===== config.mk =====
export PLATFORM = ihp-sg13g2
export DESIGN_NAME = tlc_phase_scheduler
export DESIGN_NICKNAME = d
export VERILOG_FILES = /design/src/rtl/tlc_pkg.sv /design/src/rtl/tlc_rr_pick.sv /design/src/rtl/tlc_phase_scheduler.sv
export SDC_FILE = /design/constraint.sdc
export NUM_CORES = 1
export LEC_CHECK = 0
export BUFFER_PORTS_ARGS = -buffer_cell sg13g2_buf_2
export CORE_UTILIZATION = 45
export DETAILED_ROUTE_END_ITERATION = 10
export HOLD_SLACK_MARGIN = 0.12
export PLACE_DENSITY = 0.64
export SETUP_SLACK_MARGIN = 0.5
export SYNTH_ARGS = -nofsm -noshare
export SYNTH_HDL_FRONTEND = slang
export SYNTH_SLANG_ARGS = --single-unit

===== constraint.sdc =====
create_clock -name clk -period 2 [get_ports clk]
set_input_delay 0.3 -clock clk [delete_from_list [all_inputs] [get_ports clk]]
set_output_delay 0.3 -clock clk [all_outputs]
set_load 0.05 [all_outputs]

===== src/rtl/tlc_pkg.sv =====
// Shared types and default timing for the intersection phase scheduler.
package tlc_pkg;

  typedef enum logic [1:0] {
    ALL_RED,
    GREEN,
    YELLOW
  } tlc_state_e;

  localparam int DEF_N_APPR      = 4;
  localparam int DEF_CNT_W       = 8;
  localparam int DEF_T_MIN_GREEN = 10;
  localparam int DEF_T_MAX_GREEN = 30;
  localparam int DEF_T_YELLOW    = 3;
  localparam int DEF_T_ALL_RED   = 2;

  // Index width that never collapses to zero bits.
  function automatic int idx_width(input int n);
    return (n > 1) ? $clog2(n) : 1;
  endfunction

endpackage


===== src/rtl/tlc_rr_pick.sv =====
// Round-robin selector: first pending approach after 'last', wrapping, 'last' itself lowest.
module tlc_rr_pick
  import tlc_pkg::*;
#(
  parameter int N_APPR = DEF_N_APPR
) (
  input  logic [N_APPR-1:0]                pend,
  input  logic [idx_width(N_APPR)-1:0]     last,
  output logic [idx_width(N_APPR)-1:0]     idx,
  output logic                             valid
);

  localparam int AW = idx_width(N_APPR);

  logic [AW-1:0] cand;

  always_comb begin
    idx   = '0;
    valid = 1'b0;
    cand  = '0;
    for (int k = 1; k <= N_APPR; k++) begin
      cand = AW'((int'(last) + k) % N_APPR);
      if (!valid && pend[cand]) begin
        idx   = cand;
        valid = 1'b1;
      end
    end
  end

endmodule


===== src/rtl/tlc_phase_scheduler.sv =====
// Shares one green phase among N_APPR approaches with latched demand, round-robin
// grants and min/max green, yellow and all-red clearance timing.
module tlc_phase_scheduler
  import tlc_pkg::*;
#(
  parameter int N_APPR       = DEF_N_APPR,
  parameter int CNT_W        = DEF_CNT_W,
  parameter int T_MIN_GREEN  = DEF_T_MIN_GREEN,
  parameter int T_MAX_GREEN  = DEF_T_MAX_GREEN,
  parameter int T_YELLOW     = DEF_T_YELLOW,
  parameter int T_ALL_RED    = DEF_T_ALL_RED,
  parameter int DEFAULT_APPR = 0
) (
  input  logic                          clk,
  input  logic                          rst,
  input  logic                          tick,
  input  logic [N_APPR-1:0]             req,
  output logic [N_APPR-1:0]             red,
  output logic [N_APPR-1:0]             yellow,
  output logic [N_APPR-1:0]             green,
  output logic [idx_width(N_APPR)-1:0]  active,
  output logic                          grant
);

  localparam int AW = idx_width(N_APPR);
  localparam logic [N_APPR-1:0] ONE = N_APPR'(1);

  tlc_state_e        state;
  logic [CNT_W-1:0]  cnt;
  logic [CNT_W:0]    cnt_inc;
  logic [N_APPR-1:0] pend;
  logic [N_APPR-1:0] pend_set;
  logic [N_APPR-1:0] act_mask;
  logic [N_APPR-1:0] next_mask;
  logic [AW-1:0]     rr_idx;
  logic [AW-1:0]     next_appr;
  logic              rr_valid;
  logic              other;
  logic              green_exit;

  tlc_rr_pick #(
    .N_APPR (N_APPR)
  ) u_rr_pick (
    .pend  (pend),
    .last  (active),
    .idx   (rr_idx),
    .valid (rr_valid)
  );

  assign next_appr = rr_valid ? rr_idx : AW'(DEFAULT_APPR);
  assign act_mask  = ONE << active;
  assign next_mask = ONE << next_appr;
  assign pend_set  = pend | req;
  assign other     = |(pend & ~act_mask);
  assign cnt_inc   = {1'b0, cnt} + (CNT_W+1)'(1);

  // Leave green only if someone else waits: gap-out after min green, or max-out.
  assign green_exit = other &&
                      (((cnt_inc >= (CNT_W+1)'(T_MIN_GREEN)) && !pend[active]) ||
                       (cnt_inc >= (CNT_W+1)'(T_MAX_GREEN)));

  always_ff @(posedge clk or negedge rst) begin
    if (!rst) begin
      state  <= ALL_RED;
      cnt    <= '0;
      pend   <= '0;
      active <= AW'(DEFAULT_APPR);
      red    <= '1;
      yellow <= '0;
      green  <= '0;
      grant  <= 1'b0;
    end else begin
      grant <= 1'b0;
      pend  <= pend_set;
      if (tick) begin
        cnt <= (cnt == CNT_W'(T_MAX_GREEN)) ? cnt : cnt_inc[CNT_W-1:0];
        unique case (state)
          ALL_RED: begin
            if (cnt == CNT_W'(T_ALL_RED - 1)) begin
              state  <= GREEN;
              cnt    <= '0;
              active <= next_appr;
              grant  <= 1'b1;
              pend   <= pend_set & ~next_mask;
              red    <= ~next_mask;
              yellow <= '0;
              green  <= next_mask;
            end
          end
          GREEN: begin
            if (green_exit) begin
              state  <= YELLOW;
              cnt    <= '0;
              red    <= ~act_mask;
              yellow <= act_mask;
              green  <= '0;
            end
          end
          YELLOW: begin
            if (cnt == CNT_W'(T_YELLOW - 1)) begin
              state  <= ALL_RED;
              cnt    <= '0;
              red    <= '1;
              yellow <= '0;
              green  <= '0;
            end
          end
          default: begin
            state  <= ALL_RED;
            cnt    <= '0;
            red    <= '1;
            yellow <= '0;
            green  <= '0;
          end
        endcase
      end
    end
  end

endmodule


Word level (Yosys, flattened, before mapping). Cells that the tools add are included.

Add/subtract/negate cells: 5. Magnitude comparators: 7. Equal/unequal tests: 8. Shift operators: 2. Muxes and demuxes: 45. Bitwise logic cells: 5. Reductions and logical operators: 14.

Operators with widths (number): 2-to-1 mux 4 bit (11); one-hot mux 4 bit (3 select lines) (3); 2-to-1 mux 8 bit (4); one-hot mux 8 bit (3 select lines) (1); 2-to-1 mux 2 bit (8); less-than comparator 2 x 3 -> 1 bit, second input constant (5); 2-to-1 mux 1 bit (12); binary-select mux 1 bit (select 2 bit) (5); adder 8 x 1 -> 9 bit, second input constant (1); greater-or-equal comparator 9 x 4 -> 1 bit, second input constant (1); greater-or-equal comparator 9 x 5 -> 1 bit, second input constant (1); bitwise AND 4 bit (2); equality test 8 x 1 -> 1 bit, second input constant (1); equality test 8 x 2 -> 1 bit, second input constant (1); equality test 8 x 5 -> 1 bit, second input constant (1); inverter 4 bit (2); << shifter 1 x 2 -> 4 bit, first input constant (2); inequality test 2 bit, second input constant (3); one-hot mux 2 bit (3 select lines) (1); logical AND 1 bit (5); adder 2 x 1 -> 2 bit, second input constant (2); adder 2 bit, second input constant (2); logical NOT 1 bit (4); bitwise OR 4 bit (1); 7 further kinds (7).

Register bits: 29. Bits of input ports: 7.

Longest topological paths before layout.
Depth in word-level cells: 20. Mapped depth: 9. Depth with buffers taken out: 6.

Hierarchy. Synthesis repeated with hierarchy kept, for this count alone.

Cell total of the unflattened synthesis: 180. Area total of the unflattened synthesis: 3022.8 sq um.

By module, submodules not included: tlc_phase_scheduler (instances 1, cells an instance 165, area an instance 2874.0 sq um, sequential area each 1420.7 sq um); tlc_rr_pick (instances 1, cells an instance 15, area an instance 148.7 sq um, sequential area each 0.0 sq um).

Worst setup path after synthesis. No wires, ideal clock.

Path type: reg2reg. Start: reg active[0]. End: reg red[3]. Setup time: 0.138 ns. Arrival time: 1.563 ns. Required time: 1.862 ns. Path slack: 0.299 ns. Stages on the path, launching flop included: 10. Buffers on the path: 3. Period minus slack after synthesis: 1.701 ns. Cells stage by stage: dfrbpq_1 -> buf_8 -> mux4_1 -> a221oi_1 -> a221oi_1 -> or2_1 -> buf_4 -> a21o_2 -> buf_8 -> a221oi_1.

Cells in the longest elaborated chain, start to end: 18. Elaborated cells on any way between the ends: 44. Classes of those cells: 4 x add/sub; 1 x eq/ne; 2 x shift; 22 x mux; 3 x bitwise; 12 x reduce/logical.

RTL lines: start, declared (RTL line tlc_phase_scheduler.sv:21) `output logic [idx_width(N_APPR)-1:0] active,`; start signal, assigned (RTL line tlc_phase_scheduler.sv:67) `active <= AW'(DEFAULT_APPR);`; start signal, assigned (RTL line tlc_phase_scheduler.sv:82) `active <= next_appr;`; adder 2 x 1 -> 2 bit (RTL line tlc_rr_pick.sv:22) `cand = AW'((int'(last) + k) % N_APPR);`; binary-select mux 1 bit (select 2 bit) (RTL line tlc_rr_pick.sv:23) `if (!valid && pend[cand]) begin`; 2-to-1 mux 1 bit (implied by the code) (RTL line tlc_rr_pick.sv:23); 2-to-1 mux 1 bit (RTL line tlc_rr_pick.sv:23); logical NOT 1 bit (RTL line tlc_rr_pick.sv:23); logical AND 1 bit (RTL line tlc_rr_pick.sv:23); 2-to-1 mux 1 bit (RTL line tlc_rr_pick.sv:23); logical NOT 1 bit (RTL line tlc_rr_pick.sv:23); [... 2 more ...]; logical NOT 1 bit (RTL line tlc_rr_pick.sv:23); logical AND 1 bit (RTL line tlc_rr_pick.sv:23); 2-to-1 mux 2 bit or 2-to-1 mux 1 bit (tied branches) (RTL line tlc_rr_pick.sv:23); 2-to-1 mux 2 bit (RTL line tlc_phase_scheduler.sv:50) `assign next_appr = rr_valid ? rr_idx : AW'(DEFAULT_APPR);`; << shifter 1 x 2 -> 4 bit (RTL line tlc_phase_scheduler.sv:52) `assign next_mask = ONE << next_appr;`; inverter 4 bit (RTL line tlc_phase_scheduler.sv:85) `red <= ~next_mask;`; 2-to-1 mux 4 bit (RTL line tlc_phase_scheduler.sv:79) `if (cnt == CNT_W'(T_ALL_RED - 1)) begin`; one-hot mux 4 bit (3 select lines) (RTL line tlc_phase_scheduler.sv:77) `unique case (state)`; end signal, assigned (RTL line tlc_phase_scheduler.sv:85); end signal, assigned (RTL line tlc_phase_scheduler.sv:94) `red <= ~act_mask;`; end, declared (RTL line tlc_phase_scheduler.sv:18) `output logic [N_APPR-1:0] red,`.

Several ways; a longest one is shown, not always the timed one. The select of a mux whose other input is x is not followed. A chain may end at the register's enable or synchronous reset.

Worst setup path in the final report.
Start: reg active[0]. End: reg yellow[1].

Cells in the longest elaborated chain, start to end: 8. Elaborated cells on any way between the ends: 14. Classes of those cells: 1 x eq/ne; 1 x shift; 4 x mux; 2 x bitwise; 6 x reduce/logical.

RTL lines: binary-select mux 1 bit (select 2 bit) (RTL line tlc_phase_scheduler.sv:59) `(((cnt_inc >= (CNT_W+1)'(T_MIN_GREEN)) && !pend[active]) ||`; 2-to-1 mux 1 bit (implied by the code) (RTL line tlc_phase_scheduler.sv:59); logical NOT 1 bit (RTL line tlc_phase_scheduler.sv:59); logical AND 1 bit (RTL line tlc_phase_scheduler.sv:59); logical OR 1 bit (RTL line tlc_phase_scheduler.sv:59); logical AND 1 bit (RTL line tlc_phase_scheduler.sv:58) `assign green_exit = other &&`; inequality test 2 bit (no line); AND reduction 4 bit (no line); end signal, assigned (RTL line tlc_phase_scheduler.sv:95) `yellow <= act_mask;`; end, declared (RTL line tlc_phase_scheduler.sv:19) `output logic [N_APPR-1:0] yellow,`.

Several ways; a longest one is shown, not always the timed one. The select of a mux whose other input is x is not followed.

==> results.py <==
metrics = {
    "worst_setup_path": {
        "end_kind": "register",
        "cp_max_fo": 4,
        "cp_top_family": "buffers and inverters",
        "max_stage_delay_ps": 260,
        "required_ps": 2100,
        "cpMaxStageDelayCell": "mux4_1",
        "crit_arrival_ps": 1680,
        "crit_type": "reg -> reg",
        "crit_top_cell": "buf_1",
        "worst-path-buf-inv": 6,
        "crit_chain": "mux4_1 > buf_1 > o21ai_1 > a221oi_1 > buf_1 > buf_1 > buf_1 > buf_1 > buf_1 > or3_2 > a21oi_1 > a21o_1",
        "r2r_slack_ps": 430,
        "worst_setup_path_start_kind": "register",
    },
    "cts": {
        "cts.path.max_buffers": 2,
        "cts_hold_buf": 0,
        "cts_made_buffers": 9,
        "cts_tree": "built",
        "clock_latency_ps": 220,
        "cts_sinks": 29,
        "clock-root-buffer": "buf_4",
        "htree_levels": 3,
        "path_clk_slew_ps": 40,
    },
    "die": {
        "tap_cells": 0,
        "die_area_sq_um": 13800,
        "die_w_um": 117,
        "rows": 21,
        "start_util_pct": 46.9,
        "core_sq_um": 6520,
        "io_pins": 22,
        "die_h_um": 117,
    },
    "detailed_routing": {
        "ant_nets": 0,
        "drt-total-wl_um": 6140,
        "vias_per_cell": 6.26,
        "vias": 1589,
        "drc": 0,
        "dr.pass1.iters": 4,
        "wire_per_inst_um": 24.2,
        "drt_iter0_markers": 76,
    },
    "grt": {
        "grt_pass1_wl_um": 9600,
        "grt_pass1_vias": 1567,
        "grt_max_degree": 9,
        "overflow": 0,
        "antenna_found_initial": 0,
        "gr-usage-all-layers_pct": 6.38,
    },
    "pwr": {
        "irDropWorstVdd_uv": 4460,
        "p_per_area_nw_per_um2": 578,
        "p_int_mw": 1.46,
        "p_clk_share_pct": 16.3,
        "p_sw_uw": 662,
        "swShare_pct": 31.2,
        "seqPwrFrac_pct": 51.8,
        "combPwrFrac_pct": 31.9,
        "p_total_mw": 2.12,
        "p_leak_nw": 196,
    },
    "sta": {
        "post-route-period-util_pct": 78.7,
        "drv_fanout": 0,
        "worst_slew_pin_slew_ps": 268,
        "period_needed_ps": 1570,
        "final_hold_viol_count": 0,
        "setup_viol": 0,
        "timing.slew.headroom_pct": 89.3,
        "finalClockSkew_ps": 8.09,
        "timing_max_transition_violations_final": 0,
        "rsz0062_at_grt": "true",
        "fmax_mhz": 635,
        "tns_ps": 0,
        "hold_slack_ps": 262,
        "setup_ws_ps": 426,
    },
    "finish": {
        "multi_input_area_sq_um": 1500,
        "ff_latch_area_sq_um": 1430,
        "nets": 256,
        "final_util_pct": 56.4,
        "layout-drive-gt1-share_pct": 22.4,
        "mostFrequentLayoutCell": "buf_1",
        "mostFrequentLayoutCells": "30 x buf_1, 25 x buf_2, 24 x dfrbpq_1, 20 x nand2_1, 19 x nor2_1",
        "area_growth_pct": 20.2,
        "antenna_cells": 0,
        "filler_cell_count": 367,
    },
    "placed_design": {
        "portBuffers": 21,
        "pre_cts_ws_ps": 300,
        "hpwl_um": 4280,
        "gp_congestion": 0.487,
    },
    "logic_synthesis": {
        "synth_nets": 197,
        "syn_area_sq_um": 3060,
        "yosysWarningCount": 1,
        "netlist_top_cells_area": "dfrbpq_1 46%, a21o_1 6.2%, nand2_1 4.7%",
        "synth_cell_types": 31,
        "yosys.area.top_type": "dfrbpq_1",
        "ys_seq_area_share_pct": 46.5,
        "netlist_instances": 190,
        "synth_seq_cells": 29,
        "avgSynthCellArea_sq_um": 16.1,
        "synthFlopType": "dfrbpq_1",
        "synth_top_area_share_pct": 46.5,
    },
    "hold_path": {
        "worstHoldPathType": "in -> reg",
    },
    "status": {
        "outcome": "finished clean",
    },
    "flow_run": {
        "drv_cap": 0,
    },
}
flip-flops by register name, summed over array words and instances, names as in the netlist:
| register | cells |
|---|---|
| pend | 4 |
| red | 4 |
| yellow | 4 |
| cnt | 8 |
| active | 2 |
| grant | 1 |
| state | 2 |
| green | 4 |
logic make-up (layout without fill, tap and decap cells):
group | count (synthesis) | count (layout) | share of synthesized area, %
muxes | 9 | 9 | 6.11
xor gates and xnor gates | 1 | 1 | 0.475
and+or+nand+nor | 87 | 87 | 25.2
DFF | 29 | 29 | 46.5
AOI/OAI and AO/OA | 44 | 44 | 15.7
buffers and inverters | 20 | 84 | 6.05
worst min-delay path: cells and delay by family:
family | cells | cell delay, ps
simple gates | 2 | 80
buf+inv | 1 | 60
cells in the mapped netlist, types with 6 or more instances:
cell type	n
dfrbpq_1	29
inv_1	13
nand2b_1	7
a21oi_1	8
and2_1	6
a21o_1	15
nand3_1	9
nor2_1	19
o21ai_1	14
nand2_1	20
mux2_1	6
nor2b_1	6
metal layers:
metal   global-route usage (%)  vias up  routed length (um)  part of all wire, %
Metal1                       -      805                   -                    -
Metal4                   0.723        2                 411                  6.7
Metal5                       0        -                   9                 0.15
Metal2                    15.7      721                2980                   49
Metal3                    9.88       61                2740                   45
per-stage QoR:
| stage | instances | cell area (sq um) |
|---|---|---|
| finish | 254 | 3680 |
| global route | 254 | 3680 |
| CTS | 244 | 3530 |
| detailed placement | 215 | 3220 |
| global placement | 215 | 3220 |
| floorplan | 190 | 3060 |
what timing repair did:
item	4_1_cts	5_1_grt
resized for setup	10	11
pin swaps	7	10
endpoints found under the setup margin	17	19
setup buffers	13	10
final cells by class:
class / instances / area share, %
Multi-Input combinational cell: 141 / 40.8
Sequential cell: 29 / 38.9
Timing Repair Buffer: 55 / 13.6
Clock buffer: 13 / 4.34
Inverter: 13 / 1.92
Clock inverter: 3 / 0.444
power by group through the flow:
stage          Combinational [mW]  Sequential (mW)  Clock (mW)
6_report                    0.677             1.10       0.345
3_5_place_dp                0.644             1.10           0
2_1_floorplan               0.424             1.17           0
3_3_place_gp                0.633             1.10           0
5_1_grt                     0.730             1.12       0.383
4_1_cts                     0.661             1.10       0.357
final timing paths:
| check | to | startpoint | depth (start not counted) |
|---|---|---|---|
| min | pend[0] | req[0] | 3 |
| max | yellow[1] | active[0] | 12 |
| max reg2reg | yellow[1] | active[0] | 12 |
| max in group asynchronous | state[0] | rst | 2 |
| min in group asynchronous | green[0] | rst | 1 |
| min reg2reg | yellow[1] | yellow[1] | 1 |
No activity file was read; power rests on OpenSTA's default activity.
